--- src/rtl/rx_uart.sv ---
// ---------------------------------------------------------------------------
// rx_uart -- 8N1 serial receiver with run-time selectable baud rate.
//
// Parameters:
//   CLK_FREQ  system clock frequency in Hz (bit divisor = CLK_FREQ / baud)
//
// Ports:
//   clk       system clock, all state changes on the rising edge
//   rst_n     asynchronous reset, active HIGH despite the name
//   rx        asynchronous serial input, idle high
//   baud_sel  0..7 -> 9600, 19200, 38400, 57600, 115200, 230400, 460800, 921600
//   valid     one-cycle pulse when a byte with a good stop bit has arrived
//   data      last correctly received byte, held between pulses
// ---------------------------------------------------------------------------
module rx_uart #(
    parameter int CLK_FREQ = 50_000_000
) (
    input  logic       clk,
    input  logic       rst_n,
    input  logic       rx,
    input  logic [2:0] baud_sel,
    output logic       valid,
    output logic [7:0] data
);

    // The slowest rate sets the counter width so a bit period never wraps.
    localparam int MAX_DIV = CLK_FREQ / 9600;
    localparam int CW      = $clog2(MAX_DIV + 1);

    function automatic int baud_rate(input int idx);
        case (idx)
            0:       baud_rate = 9600;
            1:       baud_rate = 19200;
            2:       baud_rate = 38400;
            3:       baud_rate = 57600;
            4:       baud_rate = 115200;
            5:       baud_rate = 230400;
            6:       baud_rate = 460800;
            default: baud_rate = 921600;
        endcase
    endfunction

    // Divisor lookup, all entries are elaboration-time constants.
    logic [CW-1:0] div_table [8];

    generate
        for (genvar gi = 0; gi < 8; gi++) begin : g_div
            localparam int DIV = CLK_FREQ / baud_rate(gi);
            assign div_table[gi] = CW'(DIV);
        end
    endgenerate

    typedef enum logic [2:0] {
        IDLE,
        START,
        DATA,
        STOP,
        WAIT_IDLE
    } state_t;

    state_t        state_reg;
    logic          rx_meta_reg;
    logic          rx_sync_reg;
    logic          rx_prev_reg;
    logic [2:0]    sel_reg;
    logic [CW-1:0] cnt_reg;
    logic [2:0]    bit_cnt_reg;
    logic [7:0]    shift_reg;
    logic          valid_reg;
    logic [7:0]    data_reg;

    // div_new uses the live select because it is latched in the same cycle
    // the start edge is seen; everything after that uses the latched copy.
    logic [CW-1:0] div_cur;
    logic [CW-1:0] div_new;

    assign div_cur = div_table[sel_reg];
    assign div_new = div_table[baud_sel];

    always_ff @(posedge clk or posedge rst_n) begin
        if (rst_n) begin
            state_reg   <= IDLE;
            rx_meta_reg <= 1'b1;
            rx_sync_reg <= 1'b1;
            rx_prev_reg <= 1'b1;
            sel_reg     <= 3'd0;
            cnt_reg     <= '0;
            bit_cnt_reg <= 3'd0;
            shift_reg   <= 8'h00;
            valid_reg   <= 1'b0;
            data_reg    <= 8'h00;
        end else begin
            rx_meta_reg <= rx;
            rx_sync_reg <= rx_meta_reg;
            rx_prev_reg <= rx_sync_reg;
            valid_reg   <= 1'b0;

            case (state_reg)
                IDLE: begin
                    if (rx_prev_reg && !rx_sync_reg) begin
                        sel_reg     <= baud_sel;
                        bit_cnt_reg <= 3'd0;
                        // Count to the middle of the start bit.
                        cnt_reg     <= (div_new >> 1) - CW'(1);
                        state_reg   <= START;
                    end
                end

                START: begin
                    if (cnt_reg == '0) begin
                        if (!rx_sync_reg) begin
                            cnt_reg   <= div_cur - CW'(1);
                            state_reg <= DATA;
                        end else begin
                            // Line went back high: a glitch, not a start bit.
                            state_reg <= IDLE;
                        end
                    end else begin
                        cnt_reg <= cnt_reg - CW'(1);
                    end
                end

                DATA: begin
                    if (cnt_reg == '0) begin
                        // LSB arrives first, so shift in from the top.
                        shift_reg <= {rx_sync_reg, shift_reg[7:1]};
                        cnt_reg   <= div_cur - CW'(1);
                        if (bit_cnt_reg == 3'd7) begin
                            state_reg <= STOP;
                        end else begin
                            bit_cnt_reg <= bit_cnt_reg + 3'd1;
                        end
                    end else begin
                        cnt_reg <= cnt_reg - CW'(1);
                    end
                end

                STOP: begin
                    if (cnt_reg == '0) begin
                        if (rx_sync_reg) begin
                            data_reg  <= shift_reg;
                            valid_reg <= 1'b1;
                            state_reg <= IDLE;
                        end else begin
                            // Framing error: drop the byte, wait for idle line.
                            state_reg <= WAIT_IDLE;
                        end
                    end else begin
                        cnt_reg <= cnt_reg - CW'(1);
                    end
                end

                WAIT_IDLE: begin
                    if (rx_sync_reg) begin
                        state_reg <= IDLE;
                    end
                end

                default: state_reg <= IDLE;
            endcase
        end
    end

    assign valid = valid_reg;
    assign data  = data_reg;

endmodule

--- config.mk ---
export PLATFORM = asap7
export DESIGN_NAME = rx_uart
export DESIGN_NICKNAME = d
export VERILOG_FILES = /design/src/rtl/rx_uart.sv
export SDC_FILE = /design/constraint.sdc
export NUM_CORES = 1
export LEC_CHECK = 0
export ABC_AREA = 0
export ABC_CLOCK_PERIOD_IN_PS = 330
export BUFFER_PORTS_ARGS = -buffer_cell BUFx2_ASAP7_75t_R
export CORE_UTILIZATION = 55
export CORNER = BC
export CTS_BUF_LIST = BUFx8_ASAP7_75t_R
export DETAILED_ROUTE_END_ITERATION = 8
export PLACE_DENSITY = 0.82
export SYNTH_ARGS = -nofsm -noshare
export SYNTH_HDL_FRONTEND = slang
export SYNTH_SLANG_ARGS = --single-unit
export TNS_END_PERCENT = 100
--- constraint.sdc ---
# times in ps, capacitances in fF
create_clock -name clk -period 330 [get_ports clk]
set_clock_uncertainty 20 [all_clocks]
set_input_delay 33 -clock clk [delete_from_list [all_inputs] [get_ports clk]]
set_output_delay 33 -clock clk [all_outputs]
set_load 5 [all_outputs]
==> results of run 1 <==
logic make-up after synthesis:
kind of cell / count (synthesis) / synth area share
flip-flops: 42 / 0.397
AO/OA/AOI/OAI: 83 / 0.244
buffers and inverters: 45 / 0.0680
other: 1 / 0.00109
XOR/XNOR: 13 / 0.0520
AND/OR/NAND/NOR: 102 / 0.237
metrics by stage:
stage	setup slack (ps)	hold slack, ps	power [mW]	instances	area [um^2]
5_1_grt	51.8	0.770	0.899	402	45.3
2_1_floorplan	83.4	3.03	0.696	327	41.9
3_3_place_gp	65.6	10.9	0.714	390	43.6
4_1_cts	58.8	0.866	0.869	402	45.3
3_5_place_dp	61.4	11.2	0.718	390	43.6
6_report	56.6	-0.333	0.873	402	45.3
power breakdown:
part           internal (mW)  switching (mW)
clock                 0.0755          0.0763
combinational          0.247           0.194
sequential             0.201          0.0790
worst min-delay path by stage:
stage	startpoint	end	slack [ps]	depth (start not counted)
6_report	rst_n	data[0]	-0.3	2
5_1_grt	baud_sel[2]	sel_reg[2]	0.8	2
4_1_cts	baud_sel[2]	sel_reg[2]	0.9	2
3_5_place_dp	rx_meta_reg	rx_sync_reg	11	1
3_3_place_gp	rx_meta_reg	rx_sync_reg	11	1
2_1_floorplan	rx	rx_meta_reg	3	0
cell type report:
| type | instances | area, um^2 |
|---|---|---|
| clock inverters | 3 | 0.496 |
| fillers | 384 | 25.7 |
| multi-input cells | 198 | 21.4 |
| clock buffers | 5 | 0.875 |
| flip-flops and latches | 42 | 15.9 |
| tie cells | 42 | 1.84 |
| well taps | 62 | 1.81 |
| inverters | 27 | 1.18 |
| repair buffers | 23 | 1.75 |
critical path, cell delays in order, from the launching register on:
cell	delay, ps
DFFASRHQNx1	63
AND5x2	38
AND4x2	38
AOI221x1	38
OA211x2	48
AOI22x1	10
layer usage:
metal / share of wire / wire length, um
M5: 0.015 / 11
M6: 0 / 0
M2: 0.35 / 255
M4: 0.11 / 83
M7: 0 / 0
M3: 0.52 / 381
layout by cell type, fill, tap and decap left out, types with 6 or more instances in the layout:
| master | instances |
|---|---|
| DFFASRHQNx1 | 42 |
| OA21x2 | 23 |
| OR3x1 | 13 |
| NOR2x1 | 6 |
| NAND2x1 | 28 |
| AND2x2 | 11 |
| AOI21x1 | 14 |
| BUFx2 | 18 |
| XNOR2x2 | 8 |
| OA211x2 | 6 |
| TIEHIx1 | 42 |
| AO21x1 | 13 |
| INVx1 | 27 |
| AND3x1 | 25 |
==> metrics.yaml, run 1 <==
rr_startpoint: "cnt_reg[0]"
synth-async-reset-ratio: 1.00
synth_area_leaders: "DFFASRHQNx1 (40%), NAND2x1 (6.1%), OA21x2 (5.9%), AND3x1 (5.5%), AOI21x1 (4.1%)"
cts_setup_buffers: 0
ys.flop_type: "DFFASRHQNx1"
required_ps: 333
vias_per_cell: 7.24
drtPass1Iterations: 4
clk_latency_ps: 38
clock-root-buffer: "BUFx8"
die_h_um: 10.5
critPathCaptureType: "flip-flop"
die_area_um2: 111
drtIter0Drc: 55
io_buffers: 14
globalRoute.totalOverflow: 0
drv_cap: 0
num_vias: 2910
htreeDepth: 2
die_w_um: 10.5
largest_reg_flops: 13
post-route-util: 0.638
slew_violations: 0
power.density_nw_per_um2: 19300
nets: 345
tns_ps: 0
finalWirelength_um: 732
worstSetupEndpoint: "cnt_reg[7]"
setup_viol: 0
path_max_fanout: 8
synth.top_cell.area_share: 0.397
grt_pass1_wl_mm: 1.20
yosysSeqAreaShare: 0.397
grt_pass1_vias: 2624
finalHoldViolations: 1
gr-max-usage-layer: "M2"
synth_largest_area_cell: "DFFASRHQNx1"
grt_use_m4: 0.0237
max_freq_ghz: 3.66
clock_sinks: 42
fp-row-count: 31
ys_seq_elements: 42
use_m3: 0.175
synth_cell_types: 36
violations: "negative hold slack"
worst_slew_pin_slew_ps: 121
dp_hpwl_um: 527
ff2ff_path_depth: 5
hp-class: "input port to async pin"
arrival_ps: 276
yosysWarningCount: 1
fin_hold_ws_ps: -0.333
post-route-drc-count: 0
critical_path_class: "flip-flop to flip-flop"
ir_worst_vdd_v: 0.00438
min_period_over_period: 0.829
synthCells: 286
syn2layout_area_growth_pct: 12.9
core_area_um2: 71.0
rsz0062_at_grt: "false"
postCtsResizedCells: 0
synthTopCellsByCount: "DFFASRHQNx1 (42), NAND2x1 (28), INVx1 (27)"
cts_tree: "done"
globalplace.congestion: 0.545
synth.avg_cell_area_um2: 0.140
clkTransAtPathRegs_ps: 14
fin_crit_ps: 273
drive_gt1_frac: 0.276
yosysMostFrequentCell: "DFFASRHQNx1"
maxSlewHeadroom: 0.623
grt_max_degree: 19
diodes: 0
clk_path_buf_depth: 2
ios: 15
grtUsageTotal: 0.0829
wl_per_cell_um: 1.82
status: "complete, but fails checks"
netlist_area_um2: 40.1
cts-hold-fix-buffers: 4
r2r_setup_slack_ps: 57
numCtsBuffers: 5
cp-startpoint: "cnt_reg[0]"
cp-start-kind: "flip-flop"
reg2reg_to: "cnt_reg[7]"
start_util: 0.565
use_m2: 0.186
ant_nets: 0
p_leak_nw: 23.8
No activity file was read; power rests on OpenSTA's default activity.
==> inputs of run 2 (changes only) <==
- ABC_CLOCK_PERIOD_IN_PS: 330 -> 222
- PLACE_DENSITY: 0.82 -> 0.85
- clock period: 330 -> 222 ps (I/O delays scaled with it)
==> run 2 against run 1 <==
  * The run now ends clean
  * Global-route usage grew 0.73 points
  * Maximum frequency grew 23%
  * Sequential cell count is the same
  * Die area is the same
  * Combinational power grew 85%
  * Power grew 61%
  * Register-to-register slack lost 56 ps
  * Highest routed layer unchanged
==> metrics.yaml, run 2 (synthesis gave the netlist of run 1 again) <==
numCtsBuffers: 5  # unchanged
cp-start-kind: "flip-flop"
cp-startpoint: "cnt_reg[3]"
clk_latency_ps: 38  # about the same
fin_crit_ps: 221  # -52.0 ps
route.m3.wl_um: 426  # +12%
die_w_um: 10.5  # unchanged
num_vias: 3068  # +5.4%
path_cells: "AND5x2, AND4x2, AOI221x1, OA211x2, AOI22x1"
reg2reg_to: "cnt_reg[4]"
ir_worst_vdd_v: 0.00669  # +53%
required_ps: 226  # -106 ps
place_inst: 415  # +6.4%
globalplace.congestion: 0.624  # +15%
critPathCaptureType: "flip-flop"
die_h_um: 10.5  # unchanged
globalRoute.totalOverflow: 0  # unchanged
ff2ff_path_depth: 5  # unchanged
drive_gt1_frac: 0.347  # +0.0702
maxSlewHeadroom: 0.727  # +0.105
rsz0062_at_grt: "true"
wl_per_cell_um: 1.84  # +1.2%
final_area_um2: 48.5  # +7.2%
ant_nets: 0  # unchanged
r2r_setup_slack_ps: 0.6  # -56 ps
grt_pass1_vias: 2722  # +3.7%
fin_ws_ps: 0.582  # -56.0 ps
ios: 15  # unchanged
max_freq_ghz: 4.52  # +23%
setup_viol: 0  # unchanged
p_total_mw: 1.41  # +61%
nets: 380  # +10%
worstSetupEndpoint: "cnt_reg[4]"
io_buffers: 14  # unchanged
postCtsResizedCells: 0  # unchanged
final_cell_mix: "DFFASRHQNx1 (42), TIEHIx1 (42), BUFx3 (32), NAND2x1 (28), INVx1 (27)"
drtPass1Iterations: 4  # unchanged
slew_violations: 0  # unchanged
clock-root-buffer: "BUFx8"
dp_worst_setup_slack_ps: 6.28  # -55.1 ps
start_util: 0.565  # unchanged
worst_slew_pin_slew_ps: 87.2  # -33.5 ps
cp_slowest_stage_delay_ps: 48  # -14 ps
rr_startpoint: "cnt_reg[3]"
vias_per_cell: 7.02  # -3.0%
critical_path_class: "flip-flop to flip-flop"
finalWirelength_um: 805  # +10%
hp-class: "input port to flip-flop"
grtUsageTotal: 0.0903  # +0.00734
drtIter0Drc: 93  # +69%
tns_ps: 0  # unchanged
finalHoldViolations: 0  # -1
min_period_over_period: 0.997  # +0.169
clock_sinks: 42  # unchanged
cts_tree: "done"
clk_path_buf_depth: 2  # unchanged
grt_max_degree: 21  # +2
path_max_fanout: 5  # -3
critPathSlowestCell: "DFFASRHQNx1"
wl_m4_um: 101  # +22%
p_leak_nw: 27.3  # +15%
post-route-util: 0.684  # +0.0462
wirelength_m2_um: 268  # +5.1%
post-route-drc-count: 0  # unchanged
grt_pass1_wl_mm: 1.30  # +8.3%
die_area_um2: 111  # unchanged
place_area_um2: 46.1  # +5.7%
final-instance-count-excl-fill: 437  # +8.7%
arrival_ps: 226  # -50 ps
diodes: 0  # unchanged
largest_reg_flops: 13  # unchanged
clkTransAtPathRegs_ps: 14  # about the same
fp-row-count: 31  # unchanged
syn2layout_area_growth_pct: 21.1
power.density_nw_per_um2: 29000  # +50%
dp_hpwl_um: 608  # +15%
status: "completed"
fin_hold_ws_ps: 0.303  # +0.636 ps
htreeDepth: 2  # unchanged
drv_cap: 0  # unchanged
core_area_um2: 71.0  # unchanged
==> run 2: repair_timing <==
action / in CTS / in global routing
hold buffers: 9 / 0
setup buffers: 0 / 5
endpoints found under the setup margin: 0 / 7
endpoints found under the hold margin: 15 / 0
==> run 2: worst min-delay path by stage <==
stage | slack [ps] | cells past startpoint | start | to
2_1_floorplan | -8 | 0 | rx | rx_meta_reg
3_3_place_gp | 3 | 1 | rx | rx_meta_reg
3_5_place_dp | 3 | 1 | rx | rx_meta_reg
4_1_cts | 0.1 | 3 | baud_sel[1] | sel_reg[1]
5_1_grt | 0.1 | 3 | baud_sel[1] | sel_reg[1]
6_report | 0.3 | 3 | baud_sel[1] | sel_reg[1]
==> run 2: routing by layer <==
layer	track usage	vias to the layer above	part of all wire
M1	-	1142	-
M6	0	0	0
M4	0.0219	10	0.13
M3	0.191	242	0.53
M7	0	-	0
M2	0.211	1674	0.33
M5	0.0141	0	0.011
==> run 2: worst max-delay path, delay by kind of cell (launching register included) <==
kind | cells | cell delay, ps
compound gates | 3 | 75
flops | 1 | 48
simple gates | 2 | 64
==> run 2: final cells by class <==
type / instances / area (um^2)
inverters: 27 / 1.18
well taps: 62 / 1.81
clock buffers: 5 / 0.875
repair buffers: 58 / 4.91
tie cells: 42 / 1.84
fillers: 349 / 22.4
flip-flops and latches: 42 / 15.9
clock inverters: 3 / 0.496
multi-input cells: 198 / 21.5
==> run 2: power by group <==
group / internal, mW / total, mW / switching (mW) / leakage, nW
registers: 0.299 / 0.368 / 0.0692 / 4.52
logic: 0.446 / 0.814 / 0.369 / 21.7
clock network: 0.112 / 0.225 / 0.113 / 0.985
total: 0.857 / 1.41 / 0.551 / 27.3
==> inputs of run 3 (changes only) <==
- BUFFER_PORTS_ARGS: -buffer_cell BUFx2_ASAP7_75t_R -> not set
- DONT_BUFFER_PORTS: not set -> 1
- MAX_ROUTING_LAYER: not set -> M5
- PLACE_DENSITY: 0.85 -> 0.83
==> run 3 against run 2 <==
  * The flow now finishes with violations (negative hold slack, negative setup slack)
  * Clock power hardly changed
  * Critical path depth up 1
  * Register-to-register slack hardly changed
  * Critical path type unchanged
  * Sequential cell count unchanged
==> metrics.yaml, run 3 (synthesis gave the netlist of run 1 again) <==
status: "complete, but fails checks"
violations: "negative hold slack, negative setup slack"
core_area_um2: 71.0  # unchanged
vias_per_cell: 6.91  # -1.6%
globalplace.congestion: 0.605  # -3.1%
crit_family: "simple AND/OR/NAND/NOR gates"
path_cells: "AND5x2, AND4x2, AOI221x1, BUFx3, OA21x2, OAI22x1"
clock_sinks: 42  # unchanged
p_leak_nw: 28.7  # +5.2%
nets: 390  # +2.6%
final_cell_mix: "BUFx3 (46), DFFASRHQNx1 (42), TIEHIx1 (42), NAND2x1 (28), INVx1 (27)"
diodes: 0  # unchanged
ant_nets: 0  # unchanged
required_ps: 224  # -2 ps
ff2ff_path_depth: 6  # +1
setup_viol: 1  # +1
critPathSlowestCell: "DFFASRHQNx1"
r2r_setup_slack_ps: -0.2  # about the same
fp-row-count: 31  # unchanged
globalRoute.totalOverflow: 0  # unchanged
critPathCaptureType: "flip-flop"
fin_hold_ws_ps: -1.61  # -1.92 ps
hp-class: "input port to async pin"
rsz0062_at_grt: "true"
arrival_ps: 224  # about the same
tns_ps: -0.188  # -0.188 ps
crit_buf_inv: 1  # +1
drtIter0Drc: 43  # -54%
die_h_um: 10.5  # unchanged
ios: 15  # unchanged
die_w_um: 10.5  # unchanged
max_freq_ghz: 4.50  # -0.35%
die_area_um2: 111  # unchanged
grt_pass1_vias: 2765  # +1.6%
final-instance-count-excl-fill: 447  # +2.3%
post-route-util: 0.707  # +0.0230
grtUsageTotal: 0.118  # +0.0274
syn2layout_area_growth_pct: 25.2
drive_gt1_frac: 0.377  # +0.0300
num_vias: 3088  # +0.65%
p_total_mw: 1.49  # +6.2%
route.m3.wl_um: 428  # +0.47%
numCtsBuffers: 5  # unchanged
io_buffers: 0  # -14
largest_reg_flops: 13  # unchanged
critical_path_class: "flip-flop to flip-flop"
drv_cap: 0  # unchanged
wirelength_m2_um: 291  # +8.6%
cts_tree: "done"
nFillCells: 328  # -6.0%
clock-root-buffer: "BUFx8"
htreeDepth: 2  # unchanged
worst_slew_pin_slew_ps: 68.4  # -18.8 ps
final_common_cell: "BUFx3"
grt_max_degree: 17  # -19%
clk_latency_ps: 38  # about the same
place_inst: 406  # -2.2%
slew_violations: 0  # unchanged
power.density_nw_per_um2: 29800  # +2.8%
final_area_um2: 50.2  # +3.4%
cp-start-kind: "flip-flop"
min_period_over_period: 1.00  # +0.00347
wl_m4_um: 103  # +2.0%
drtPass1Iterations: 3  # -1
clkTransAtPathRegs_ps: 15  # about the same
post-route-drc-count: 0  # unchanged
maxSlewHeadroom: 0.786  # +0.0588
finalWirelength_um: 831  # +3.2%
fin_crit_ps: 222  # +0.770 ps
clk_path_buf_depth: 2  # unchanged
start_util: 0.565  # unchanged
path_depth: 6  # +1
dp_hpwl_um: 580  # -4.6%
finalHoldViolations: 2  # +2
dp_worst_setup_slack_ps: -2.42  # -8.70 ps
cp_slowest_stage_delay_ps: 45  # -3 ps
place_area_um2: 45.4  # -1.4%
wl_per_cell_um: 1.86  # +0.92%
fin_ws_ps: -0.188  # -0.770 ps
path_max_fanout: 5  # unchanged
grt_pass1_wl_mm: 1.31  # +0.69%
ir_worst_vdd_v: 0.00642  # -4.0%
[run 3: final timing paths]
path | from | endpoint
min in group clk | baud_sel[0] | sel_reg[0]
worst min-delay path | rst_n | rx_sync_reg
worst max-delay path | cnt_reg[2] | cnt_reg[11]
worst min register to register | rx_meta_reg | rx_sync_reg
worst max register to register | cnt_reg[2] | cnt_reg[11]
max in group asynchronous | rst_n | rx_meta_reg
[run 3: repair_timing]
action,in CTS,in global routing
endpoints found under the setup margin,9,22
pin swaps,3,6
gates resized for setup,2,10
endpoints found under the hold margin,23,0
setup buffers,5,9
hold buffers,17,0
cloned,0,2
[run 3: power breakdown]
group,internal (mW),switching [mW]
logic,0.507,0.404
registers,0.298,0.0613
clock network,0.112,0.111
[run 3: tightest hold or removal path, delay by kind of cell]
kind                   cells  cell delay [ps]
buffers and inverters      4               52
[run 3: area by class of cell]
type | count | area (um^2) | share of cell area
tap | 62 | 1.81 | 0.0360
timing repair buffer | 67 | 5.85 | 0.117
clock buffer | 5 | 0.875 | 0.0174
inverter | 27 | 1.18 | 0.0235
sequential | 42 | 15.9 | 0.317
clock inverter | 3 | 0.292 | 0.00581
multi-input combinational | 199 | 22.4 | 0.447
tie | 42 | 1.84 | 0.0366
[run 3: layer usage]
metal,up-vias,part of all wire,track usage
M4,13,0.12,0.0208
M7,-,0,-
M1,1163,-,-
M6,0,0,-
M5,0,0.0096,0.0137
M3,224,0.52,0.190
M2,1688,0.35,0.214
